$ cat config.mk
export PLATFORM = ihp-sg13g2
export DESIGN_NAME = entrada_chaves
export DESIGN_NICKNAME = d
export VERILOG_FILES = /design/src/rtl/entrada_chaves.sv
export SDC_FILE = /design/constraint.sdc
export NUM_CORES = 1
export LEC_CHECK = 0
export ABC_AREA = 1
export BUFFER_PORTS_ARGS = -buffer_cell sg13g2_buf_2
export CORE_AREA = 18 18 83 117
export CTS_CLUSTER_SIZE = 7
export DETAILED_ROUTE_END_ITERATION = 6
export DIE_AREA = 0 0 101 135
export PLACE_DENSITY = 0.7
export SETUP_SLACK_MARGIN = 0.05
export SYNTH_ARGS = -nofsm -noshare
export SYNTH_HDL_FRONTEND = slang
export SYNTH_SLANG_ARGS = --single-unit
$ cat constraint.sdc
create_clock -name clock -period 2.1 [get_ports clock]
set_clock_uncertainty 0.2 [all_clocks]
set_input_delay 0.315 -clock clock [delete_from_list [all_inputs] [get_ports clock]]
set_output_delay 0.315 -clock clock [all_outputs]
set_load 0.02 [all_outputs]
$ cat src/rtl/entrada_chaves.sv
// rtl/entrada_chaves.sv - switch input block: button debounce and value capture handshake with the processor
// Optional macro ENTRADA_CHAVES_SINAL_EN: sign-extend the captured switch value instead of zero-extending it.
module entrada_chaves #(
  parameter int LARGURA_CHAVES  = 10,
  parameter int DEBOUNCE_CICLOS = 50000
) (
  input  logic                      clock,
  input  logic                      reset,
  input  logic [LARGURA_CHAVES-1:0] chaves,
  input  logic                      botao,
  input  logic                      req,
  output logic [31:0]               numero,
  output logic                      pronto,
  output logic                      espera
);

  localparam int            CW   = 21;
  localparam logic [CW-1:0] ALVO = CW'(DEBOUNCE_CICLOS - 1);

  typedef enum logic [1:0] {
    OCIOSO,
    AGUARDA_PRESS,
    AGUARDA_SOLTA,
    ENTREGA
  } estado_t;

  estado_t         estado, proximo;
  logic            sinc1, sinc2;
  logic            bt_db;
  logic [CW-1:0]   cont;
  logic            difere, vira, queda, subida, captura;
  logic [31:0]     estendido;

  always_ff @(posedge clock or posedge reset) begin
    if (reset) begin
      sinc1 <= 1'b1;
      sinc2 <= 1'b1;
    end else begin
      sinc1 <= botao;
      sinc2 <= sinc1;
    end
  end

  // vira fires on the clock that completes DEBOUNCE_CICLOS differing samples,
  // so the FSM reacts on the same edge that bt_db flips.
  assign difere = (sinc2 != bt_db);
  assign vira   = difere && (cont >= ALVO);
  assign queda  = vira && bt_db;
  assign subida = vira && !bt_db;

  always_ff @(posedge clock or posedge reset) begin
    if (reset) begin
      bt_db <= 1'b1;
      cont  <= '0;
    end else if (!difere) begin
      cont  <= '0;
    end else if (vira) begin
      bt_db <= sinc2;
      cont  <= '0;
    end else begin
      cont  <= cont + 1'b1;
    end
  end

`ifdef ENTRADA_CHAVES_SINAL_EN
  assign estendido = {{(32-LARGURA_CHAVES){chaves[LARGURA_CHAVES-1]}}, chaves};
`else
  assign estendido = {{(32-LARGURA_CHAVES){1'b0}}, chaves};
`endif

  always_ff @(posedge clock or posedge reset) begin
    if (reset) begin
      estado <= OCIOSO;
    end else begin
      estado <= proximo;
    end
  end

  // req low aborts the wait and wins over a press or release on the same clock.
  always_comb begin
    proximo = estado;
    case (estado)
      OCIOSO:        if (req) proximo = AGUARDA_PRESS;
      AGUARDA_PRESS: if (!req) proximo = OCIOSO;
                     else if (queda) proximo = AGUARDA_SOLTA;
      AGUARDA_SOLTA: if (!req) proximo = OCIOSO;
                     else if (subida) proximo = ENTREGA;
      ENTREGA:       proximo = OCIOSO;
      default:       proximo = OCIOSO;
    endcase
  end

  assign captura = (estado == AGUARDA_PRESS) && req && queda;

  always_ff @(posedge clock or posedge reset) begin
    if (reset) begin
      numero <= '0;
    end else if (captura) begin
      numero <= estendido;
    end
  end

  always_comb begin
    espera = 1'b0;
    pronto = 1'b0;
    case (estado)
      AGUARDA_PRESS: espera = 1'b1;
      AGUARDA_SOLTA: espera = 1'b1;
      ENTREGA:       pronto = 1'b1;
      default:       ;
    endcase
  end

endmodule

Word-level counts from Yosys, hierarchy flattened:

Cells that the tools add are included.

* bitwise logic cells: 0
* reduce and logical (&&, ||, !) cells: 10
* equality and inequality tests: 7
* mux-type cells: 10
* div/mod/pow operators: 0
* multiply operators: 0
* magnitude comparators: 1
* add/subtract/negate cells: 1
* shift-type cells: 0

Operators by type and width (count)
* two-way mux 21 bit: 2
* adder 21 x 1 -> 21 bit, second input constant: 1
* >= comparator 21 x 16 -> 1 bit, second input constant: 1
* two-way mux 2 bit: 5
* one-hot mux 2 bit (4 select lines): 1
* inequality test 3 bit, second input constant: 2
* logical AND 1 bit: 5
* == test 2 bit, second input constant: 2
* AND reduction 3 bit: 1
* == test 2 x 1 -> 1 bit, second input constant: 1
* logical NOT 2 bit: 1
* two-way mux 1 bit: 2
* inequality test 2 bit, second input constant: 1
* AND reduction 2 bit: 1
* OR reduction 2 bit: 1
* logical NOT 1 bit: 1
* inequality test 1 bit: 1

* memories kept: 0
* word-level logic and storage cells: 35
* RAM bits: 0
* bits of input ports: 14
* register bits after elaboration: 36
* bits in latches: 0
* output and inout port bits: 34
* memory bits (read-only): 0

Logic depth before layout (Yosys ltp):

Gate-level depths: netlist of the first run.

* depth in word-level cells: 6
* gate-level depth with buffers: 12
* depth with buffers taken out: 12

Least setup slack after synthesis of the first run:

Ideal clock, no wire load.

* path kind: reg-to-reg
* start: register cont[0]
* end: register cont[14]
* setup time: 0.119 ns
* path slack: 0.677 ns
* clock period less this slack: 1.423 ns
* arrival: 1.103 ns
* cell stages (with the launch flop): 12
* path buffers: 0
* required time: 1.781 ns
* cell sequence: dfrbpq_1 nand2_2 nor2b_2 nand2_2 nor2_2 nand2_2 nor3_2 nand3_1 nor3_2 and2_1 nor2_1 nor2_2

* cells in the longest elaborated chain, start to end: 4
* elaborated cells on any way between the ends: 5
* those cells by class: 1 x add/sub; 1 x order compare; 2 x mux; 1 x reduce/logical

RTL lines
* start: declaration: RTL line 30 `logic [CW-1:0] cont;`
* start signal: assignment: RTL line 61 `cont <= cont + 1'b1;`
* >= comparator 21 x 16 -> 1 bit: RTL line 47 `assign vira = difere && (cont >= ALVO);`
* logical AND 1 bit: RTL line 47
* two-way mux 21 bit (*): RTL line 57 `end else if (vira) begin`
* two-way mux 21 bit (*): RTL line 55 `end else if (!difere) begin`

Every way passes the cells marked *; elsewhere a longest branch is shown, timed or not.
A chain may end at the register's enable or synchronous reset.

Final worst setup path of the first run:

* start: register cont[0]
* end: register numero[1]

* cells in the longest elaborated chain, start to end: 4

RTL lines
* >= comparator 21 x 16 -> 1 bit: RTL line 47
* logical AND 1 bit: RTL line 47
* logical AND 1 bit: RTL line 48 `assign queda = vira && bt_db;`
* logical AND 1 bit: RTL line 93 `assign captura = (estado == AGUARDA_PRESS) && req && queda;`
* end signal: assignment: RTL line 99 `numero <= estendido;`
* end: declaration: RTL line 12 `output logic [31:0] numero,`

No other way between the ends.

==> impl_results.md, run 1 <==
- Worst path most repeated cell: nand2_1
- Setup violations, final: 0
- Metal4 Usage GRT: 0%
- Global routing's busiest layer: Metal2
- DIE AREA: 13640 um2
- Post-synthesis sequential area ratio: a little under three fifths
- Setup TNS: 0 ps
- Global-route wire length before repair: 7005 um
- Die height: ~140 um
- Antenna Nets Post-Route: 0
- GRT Resource Usage Total: 4.904%
- TritonCTS Buffers: 9
- Port buffer count: 25
- Dpl cells: ~210
- Rows: 25
- Mapped cell area: 2707 um2
- Final Worst Setup Slack: between 400 and 500 ps
- WL Metal3: about 1800 um
- Max-Cap Viols: 0
- Wirelength per Cell: 19.24 um
- CP cell instances: nand2_2 -> nor2b_2 -> nand2_2 -> nand3_1 -> nand2_1 -> nand2_1 -> nand2_1 -> a21oi_1 -> nand3_1 -> buf_1 -> o21ai_1
- Nets: between 200 and 250
- Routability cong.: ~0.54
- Max-fanout violation count: 0
- Layout Cells excl Fill: around 220
- Placed cell area: 2954 um2
- Crit. End Element: flip-flop
- Synth warn: 1
- Max-slew violations: 0
- Crit path launch type: flip-flop
- Final WL: 4310 um
- Ant. Diodes: 0
- Largest net degree at the start of global routing: 9
- Fmax: 607.4 MHz
- Clock buffer depth: 2
- Syn_area_per_cell: 14.63 um2
- Area delta synth->final: 14.75%
- DRC Markers: 0
- Worst VDD drop: 1.885 mV
- # H-tree levels: 3
- Place WS: 443.7 ps
- Die X: 101 um
- Worst-skew pair later-pin latency: 220 ps
- Highest-count cells in the layout ignoring fill and taps: inv_1 (33), dfrbpq_1 (31), buf_2 (25), nand2_1 (24), tielo (22)
- Metal3 Use GR: 7.304%
- Metal4 Routed Length: 30 um
- Initial antenna violation count: 0
- Pleak: 0.1960 uW
- Clock transition at path regs: approximately 40 ps
- Global routing usage on Metal2: 13.26%
- Clock Root Buffer: buf_4
- # IOs: 48
- DR vias: 1072
- Commonest non-fill, non-tap cell in the layout: inv_1
- Final Hold Vio Count: 0
- Slowest CP cell: nand3_1
- Fin area: 3106 um2
- Initial Util: 44.54%
- Synth cell types: 19
- TAP cells: 0
- Number of global-route vias before repair: around 1100
- Status: completed
- RSZ-0062 raised after global routing: false
- Synth Register Bits: 31
- DR iter-0 viols: 39
- Total gr overflow: 0
- Vias per cell: roughly 4.8
- CTS tree: built
- Clock tree sinks: 31
- Pre-antenna DRT Iters: 4
- Critical path data required time: 1980 ps
- Critical path data arrival time: between 1500 and 2000 ps
- Final worst path period share: just under 80%
- Worst-path fanout max: 8
- Share of cells above drive strength 1: 18.75%
- Gate Count Post-Synth: roughly 190
- Hold Path Class: flip-flop to flip-flop
- Hpwl dp: 3487 um
- Worst-Margin Slew: 262.9 ps
- Final Critical Period: 1646 ps
- Slew HR: roughly nine tenths
- Max incr delay on CP: 270 ps
- Power per Cell Area: between 400 and 500 nW/um2
- Core footprint: 6078 um2
- Metal2 WL: 2445 um
- Kind of critical path: flip-flop to flip-flop
-- cells by family (layout without fill, tap and decap cells) --
kind of cell / count (synthesis) / in the layout / synth area share (%)
AND/OR/NAND/NOR: 78 / 78 / 24.20
other: 1 / 22 / 0.2681
buffers and inverters: 57 / 75 / 13.20
XOR/XNOR: 1 / 1 / 0.5362
AO/OA/AOI/OAI: 17 / 17 / 5.697
flip-flops: 31 / 31 / 56.10
-- metal layers --
metal / up-vias / share of wire (%)
Metal5: - / 0
Metal4: 0 / 0.70
Metal3: 9 / 43
Metal2: 433 / 57
Metal1: 630 / -
-- worst max-delay path, delay by kind of cell (launching register included) --
| family | cells | cell delay, ps |
|---|---|---|
| buf+inv | 1 | 190 |
| simple gates | 8 | 670 |
| compound gates | 2 | 240 |
| flops | 1 | 210 |
-- sequential cells by signal, indices dropped and copies added (netlist names) --
| register | flops |
|---|---|
| cont | 16 |
| sinc2 | 1 |
| estado | 2 |
| numero | 10 |
| sinc1 | 1 |
| bt_db | 1 |
-- timing repair --
action | CTS | global route
hold buffers | 1 | 0
endpoints found under the hold margin | 1 | 0
gates resized for setup | 0 | 0
setup buffers | 0 | 0
-- per-stage QoR --
| step | power [uW] | util (%) | hold WS [ps] |
|---|---|---|---|
| 4_1_cts | 1279 | 51.10 | 1.771 |
| 3_3_place_gp | 983.7 | 48.60 | -9.397 |
| 3_5_place_dp | 985.7 | 48.60 | -8.722 |
| 5_1_grt | 1321 | 51.10 | 9.598 |
| 2_1_floorplan | 950.0 | - | -16.42 |
| 6_report | 1270 | 51.10 | 1.093 |
-- path summary, 6_finish.rpt --
check | slack [ps] | end | from | cells past startpoint
setup reg to reg | 450 | numero[1] | cont[0] | 11
hold / removal | 1 | sinc2 | sinc1 | 0
hold reg to reg | 1 | sinc2 | sinc1 | 0
min in group asynchronous | 250 | cont[11] | reset | 2
setup / recovery | 450 | numero[1] | cont[0] | 11
max in group asynchronous | 1030 | estado[0] | reset | 4
-- power breakdown --
group / switching [uW] / total [uW] / internal (uW)
Sequential: 16.4 / 847 / 830
Combinational: 86.1 / 133 / 47.0
Clock: 132 / 290 / 158
Total: 235 / 1270 / 1030
-- final cells by class --
type | count | area [um2]
Sequential cell | 31 | 1519
Tie cell | 22 | 159.7
Timing Repair Buffer | 33 | 293.9
Fill cell | 366 | 2972
Inverter | 32 | 174.2
Clock buffer | 9 | 130.6
Multi-Input combinational cell | 96 | 823.7
Clock inverter | 1 | 5.443
-- Yosys cell counts --
library cell	instances	area share [%]
a21oi_1	2	0.67
xor2_1	1	0.54
dfrbpq_1	31	56
nor2b_1	2	0.67
nand2_2	3	1.2
nor2b_2	1	0.47
nor3_1	14	4.7
nor3_2	2	1.2
inv_1	32	6.4
buf_2	1	0.34
nand3_1	7	2.3
nor4_1	1	0.40
nor2_1	21	5.6
and2_1	1	0.34
buf_1	24	6.4
nor2_2	2	0.80
nand2_1	24	6.4
o21ai_1	15	5.0
tielo	1	0.27
Note: power is estimated with default switching activity, not from simulation.
==> run 2: changes to the inputs <==
- clock period: 2.1 -> 1.7 ns (I/O delays scaled with it)
==> run 2 against run 1 <==
  * The run now ends with hold timing unresolved
  * Power rose by 24%
  * First-iteration DRC count grew 5.1%
  * Core utilization is 1.6 points higher
  * Register-to-register slack got worse by 300 ps
  * Sequential power increased by 23%
  * Worst setup slack got worse by 300 ps
  * Design area grew 3.2%
  * Combinational power grew 27%
  * Die area stayed put
  * Final cell count rose by 4.9%
  * Critical path depth unchanged
  * Sequential share of layout area is 1.4 points lower
  * Largest cell class unchanged
==> impl_results.md, run 2 (synthesized netlist as in run 1, its figures left out) <==
- # H-tree levels: 3 (unchanged)
- Largest Register: cont
- Worst-path fanout max: 4 (-4)
- Levels on crit path: 11 (unchanged)
- Ant. Diodes: 0 (unchanged)
- Die X: 101 um (unchanged)
- Core footprint: 6078 um2 (unchanged)
- CP cell instances: nand2_2 -> nor2b_2 -> nand2_2 -> nor2_2 -> nand2_2 -> nor3_2 -> nand3_1 -> nor3_2 -> and2_1 -> nor2_1 -> nor2_2
- Worst-skew pair later-pin latency: 210 ps (about the same)
- Final Hold Vio Count: 1 (+1)
- Crit path launch type: flip-flop
- Setup TNS: 0 ps (unchanged)
- Failing checks: hold timing
- GRT Resource Usage Total: 4.767% (-0.14 points)
- Antenna Nets Post-Route: 0 (unchanged)
- Clock buffer depth: 2 (unchanged)
- Hold path start: sinc1
- Sw frac: 18.50% (about the same)
- Status: complete, but fails checks
- Internal: 1281 uW (+24%)
- Largest net degree at the start of global routing: 9 (unchanged)
- Register-to-Register Setup Slack: 160 ps (-300 ps)
- Reg2reg start: cont[0]
- Hold slack final: -1.355 ps (-2.447 ps)
- Pleak: 0.1889 uW (-3.6%)
- Global-route wire length before repair: 6876 um (-1.8%)
- Place WS: 107.8 ps (-335.9 ps)
- # IOs: 48 (unchanged)
- Final Critical Period: 1542 ps (-104.5 ps)
- Critical path startpoint: cont[0]
- RSZ-0062 raised after global routing: true
- Top flop regs: cont: 16 flops, numero: 10 flops, estado: 2 flops
- Max-Cap Viols: 0 (unchanged)
- DIE AREA: 13640 um2 (unchanged)
- Kind of critical path: flip-flop to flip-flop
- Clock Root Buffer: buf_4
- Crit. End Element: flip-flop
- Sw Pwr: 290.7 uW (+24%)
- Max FFs per register: 16 (unchanged)
- Fmax: 648.5 MHz (+6.8%)
- Final Worst Setup Slack: 158.0 ps (-295.5 ps)
- Hold Path Class: flip-flop to flip-flop
- WP buf/inv: 0 (-1)
- Critical path data required time: 1600 ps (-380 ps)
- Port buffer count: 25 (unchanged)
- Worst R2R End: cont[14]
- Slowest CP cell: dfrbpq_2
- Slew HR: 89.15% (-0.37 points)
- Rows: 25 (unchanged)
- Initial antenna violation count: 0 (unchanged)
- Vias per cell: 4.774 (-0.23%)
- Clock transition at path regs: 40 ps (about the same)
- Power per Cell Area: 490.6 nW/um2 (+20%)
- Highest-count cells in the layout ignoring fill and taps: inv_1 (33), dfrbpq_1 (29), buf_2 (26), nand2_1 (24), tielo (22)
- Final WL: 4406 um (+2.2%)
- Initial Util: 44.54% (unchanged)
- Worst VDD drop: 4.933 mV (+160%)
- Wirelength per Cell: 18.75 um (-2.6%)
- Critical path data arrival time: 1440 ps (-90 ps)
- Worst r2r path cells: 11 (unchanged)
- DR iter-0 viols: 41 (+5.1%)
- Clock tree sinks: 31 (unchanged)
- Number of global-route vias before repair: 1143 (+0.53%)
- Reg power frac: 66.4% (-0.3 points)
- Max incr delay on CP: 190 ps (-80 ps)
- Routability cong.: 0.5452 (+0.50%)
- Worst-Margin Slew: 272.1 ps (+9.207 ps)
- Crit-path leading delay family: simple AND/OR/NAND/NOR gates
- Commonest non-fill, non-tap cell in the layout: inv_1
- Setup crit end: cont[14]
- TAP cells: 0 (unchanged)
- Setup violations, final: 0 (unchanged)
- Area delta synth->final: 18.36%
- Total gr overflow: 0 (unchanged)
- Worst path most repeated cell: nand2_2
- DRC Markers: 0 (unchanged)
- Share of cells above drive strength 1: 20.00% (+1.3 points)
- TritonCTS Buffers: 9 (unchanged)
- Pre-antenna DRT Iters: 4 (unchanged)
- Final worst path period share: 90.70% (+12 points)
- DR vias: 1122 (+4.7%)
- CTS tree: built
- Max-slew violations: 0 (unchanged)
- Die height: 135 um (unchanged)
- Nets: 250 (+4.6%)
- Combinational share of power: 10.7% (+0.2 points)
- Clk pwr share: 22.9% (about the same)
- Max-fanout violation count: 0 (unchanged)
- Hpwl dp: 3530 um (+1.2%)
[run 2: metrics by stage]
stage | power (uW) | instances | instance area, um2 | hold slack, ps | util, %
3_3_place_gp | 1217 | 216 | 2977 | -8.707 | 48.99
5_1_grt | 1633 | 235 | 3204 | 0.7584 | 52.72
2_1_floorplan | 1174 | 206 | 2859 | -16.42 | -
6_report | 1572 | 235 | 3204 | -1.355 | 52.72
4_1_cts | 1578 | 227 | 3130 | 2.672 | 51.49
3_5_place_dp | 1219 | 216 | 2977 | -9.964 | 48.99
[run 2: power by group through the flow]
stage / Sequential, uW / Clock (uW) / Combinational (uW)
4_1_cts: 1040 / 367 / 169
6_report: 1040 / 359 / 169
3_5_place_dp: 1050 / 0 / 166
3_3_place_gp: 1050 / 0 / 163
5_1_grt: 1050 / 398 / 190
2_1_floorplan: 1050 / 0 / 123
[run 2: routing by layer]
metal	wire length, um	track usage, %	vias to the layer above
Metal1	-	-	653
Metal2	2412	12.52	453
Metal3	1909	7.356	16
Metal4	83	0	0
Metal5	0	0	-
[run 2: area by class of cell]
| class | instances | area, um2 |
|---|---|---|
| Clock buffer | 9 | 130.6 |
| Clock inverter | 1 | 5.443 |
| Fill cell | 366 | 2874 |
| Inverter | 32 | 174.2 |
| Multi-Input combinational cell | 96 | 829.2 |
| Sequential cell | 31 | 1522 |
| Tie cell | 22 | 159.7 |
| Timing Repair Buffer | 44 | 382.8 |
[run 2: repair_timing]
action / 4_1_cts / 5_1_grt
setup buffers: 0 / 8
endpoints found under the setup margin: 0 / 11
gates resized for setup: 0 / 3
hold buffers: 1 / 0
hold endpoints to repair: 1 / 0
[run 2: worst min-delay path by stage]
| stage | end | slack (ps) | cells past startpoint |
|---|---|---|---|
| 2_1_floorplan | sinc2 | -20 | 0 |
| 3_3_place_gp | sinc2 | -9 | 0 |
| 3_5_place_dp | sinc2 | -10 | 0 |
| 4_1_cts | sinc2 | 3 | 0 |
| 5_1_grt | numero[1] | 0.8 | 3 |
| 6_report | sinc2 | -1 | 0 |
==> run 3: changes to the inputs <==
- CAP_MARGIN: unset -> 40
- CELL_PAD_IN_SITES_DETAIL_PLACEMENT: unset -> 2
- CELL_PAD_IN_SITES_GLOBAL_PLACEMENT: unset -> 2
- CORE_AREA: 18 18 83 117 -> 18 18 96 137
- DIE_AREA: 0 0 101 135 -> 0 0 114 155
- PLACE_DENSITY: 0.7 -> 0.77
==> run 3 against run 2 <==
  * The flow now finishes without violations
  * Non-clock buffer count up 7
  * Fmax is essentially flat
  * Sequential power is essentially flat
  * Global-route usage shrank 0.19 points
  * Flip-flop and latch count unchanged
  * Power is 0.93% higher
  * Count of clock-buffer cells in the layout stayed put
  * First-iteration DRC count is 37% higher
  * Critical endpoint is now cont[13]
  * Largest cell class unchanged
==> impl_results.md, run 3 (synthesized netlist as in run 1, its figures left out) <==
- Max FFs per register: 16 (unchanged)
- Wirelength per Cell: 22.23 um (+19%)
- Critical path data arrival time: 1450 ps (about the same)
- Ant. Diodes: 0 (unchanged)
- Largest Register: cont
- Die X: 114 um (+13%)
- Routability cong.: 0.5358 (-1.7%)
- TAP cells: 0 (unchanged)
- Nets: 257 (+2.8%)
- Metal2 WL: 3393 um (+41%)
- DR vias: 1150 (+2.5%)
- Setup TNS: 0 ps (unchanged)
- Share of cells above drive strength 1: 20.66% (+0.66 points)
- Initial antenna violation count: 0 (unchanged)
- Setup violations, final: 0 (unchanged)
- Crit. End Element: flip-flop
- GRT Resource Usage Total: 4.572% (-0.19 points)
- DRC Markers: 0 (unchanged)
- Max-Cap Viols: 0 (unchanged)
- Rows: 31 (+24%)
- # H-tree levels: 3 (unchanged)
- Initial Util: 29.71% (-15 points)
- Clock buffer depth: 2 (unchanged)
- Dpl cells: 218 (+0.93%)
- Worst-path fanout max: 4 (unchanged)
- Kind of critical path: flip-flop to flip-flop
- Highest-count cells in the layout ignoring fill and taps: inv_1 (32), dfrbpq_1 (30), buf_2 (28), nand2_1 (24), tielo (22)
- DIE AREA: 17670 um2 (+30%)
- Vias per cell: 4.752 (-0.47%)
- Final Critical Period: 1543 ps (+0.5770 ps)
- Total gr overflow: 0 (unchanged)
- Number of global-route vias before repair: 1301 (+14%)
- Antenna Nets Post-Route: 0 (unchanged)
- Clock Root Buffer: buf_4
- Max-fanout violation count: 0 (unchanged)
- Fmax: 648.3 MHz (about the same)
- Commonest non-fill, non-tap cell in the layout: inv_1
- Worst-Margin Slew: 229.5 ps (-42.61 ps)
- WL Metal3: 1947 um (+2.0%)
- Crit path launch type: flip-flop
- Clock transition at path regs: 40 ps (about the same)
- Pre-antenna DRT Iters: 3 (-1)
- Final WL: 5380 um (+22%)
- # IOs: 48 (unchanged)
- Pleak: 0.3656 uW (+94%)
- TritonCTS Buffers: 9 (unchanged)
- CTS tree: built
- Slew HR: 90.85% (+1.7 points)
- RSZ-0062 raised after global routing: false
- Worst-skew pair later-pin latency: 220 ps (about the same)
- Clock tree sinks: 31 (unchanged)
- Core footprint: 9112 um2 (+50%)
- Final worst path period share: 90.74% (about the same)
- Largest net degree at the start of global routing: 9 (unchanged)
- Critical path data required time: 1610 ps (about the same)
- Top flop regs: cont: 16 flops, numero: 10 flops, estado: 2 flops
- Die height: 155 um (+15%)
- Final Hold Vio Count: 0 (-1)
- Max-slew violations: 0 (unchanged)
- Layout Cells excl Fill: 242 (+3.0%)
- Global-route wire length before repair: 8589 um (+25%)
- Worst VDD drop: 5.183 mV (+5.1%)
- DR iter-0 viols: 56 (+37%)
- Hold Path Class: primary input to flip-flop
- Area delta synth->final: 22.72%
- Metal4 Routed Length: 40 um (-52%)
- Port buffer count: 25 (unchanged)
- Power per Cell Area: 477.5 nW/um2 (-2.7%)
- Status: completed
- Hpwl dp: 4273 um (+21%)
run 3: worst max-delay path, cell delays in order (launching register included):
cell	delay (ps)
dfrbpq_2	200
nand2_2	60
nor2b_2	80
nand2_2	80
nor2_2	80
nand2_2	70
nor3_2	110
nand3_1	140
nor3_2	160
and2_1	140
buf_1	70
nor2_1	30
run 3: through the flow:
step                      setup WS, ps  hold WS (ps)  instance area (um2)  utilization (%)  power [uW]
after global routing             16.57         1.401                 3322            36.46        1669
after floorplan                  277.4        -16.42                 2859                -        1174
after detailed placement         90.64        -13.69                 3019            33.13        1228
after global placement           173.3        -14.72                 3019            33.13        1223
final                            157.5         13.96                 3322            36.46        1586
after CTS                        101.1        0.8898                 3204            35.17        1599
run 3: path summary, 6_finish.rpt:
path / start / to / slack, ps / cells past startpoint
hold reg to reg: cont[0] / cont[0] / 70 / 1
setup / recovery: cont[0] / cont[13] / 160 / 11
setup reg to reg: cont[0] / cont[13] / 160 / 11
max in group asynchronous: reset / estado[0] / 810 / 4
min in group asynchronous: reset / cont[12] / 190 / 2
hold / removal: chaves[5] / numero[5] / 10 / 3
run 3: repair_timing:
action | in CTS | in global routing
resized for setup | 0 | 2
endpoints found under the hold margin | 3 | 3
hold buffers | 3 | 3
setup buffers | 0 | 8
endpoints found under the setup margin | 0 | 22
run 3: routing by layer:
metal | track usage (%) | part of all wire, % | vias up
Metal1 | - | - | 674
Metal3 | 6.633 | 36 | 4
Metal5 | 0 | 0 | -
Metal2 | 12.20 | 63 | 472
Metal4 | 0 | 0.74 | 0
run 3: layout make-up:
cell class	count	area [um2]
fill	650	5790
sequential	31	1520
multi-input combinational	96	823.7
timing repair buffer	51	506.2
inverter	32	176.0
tie	22	159.7
clock buffer	9	130.6
clock inverter	1	5.443
run 3: power breakdown:
part | switching [uW] | internal [uW]
Combinational | 112 | 67.4
Clock | 166 | 195
Sequential | 19.7 | 1030
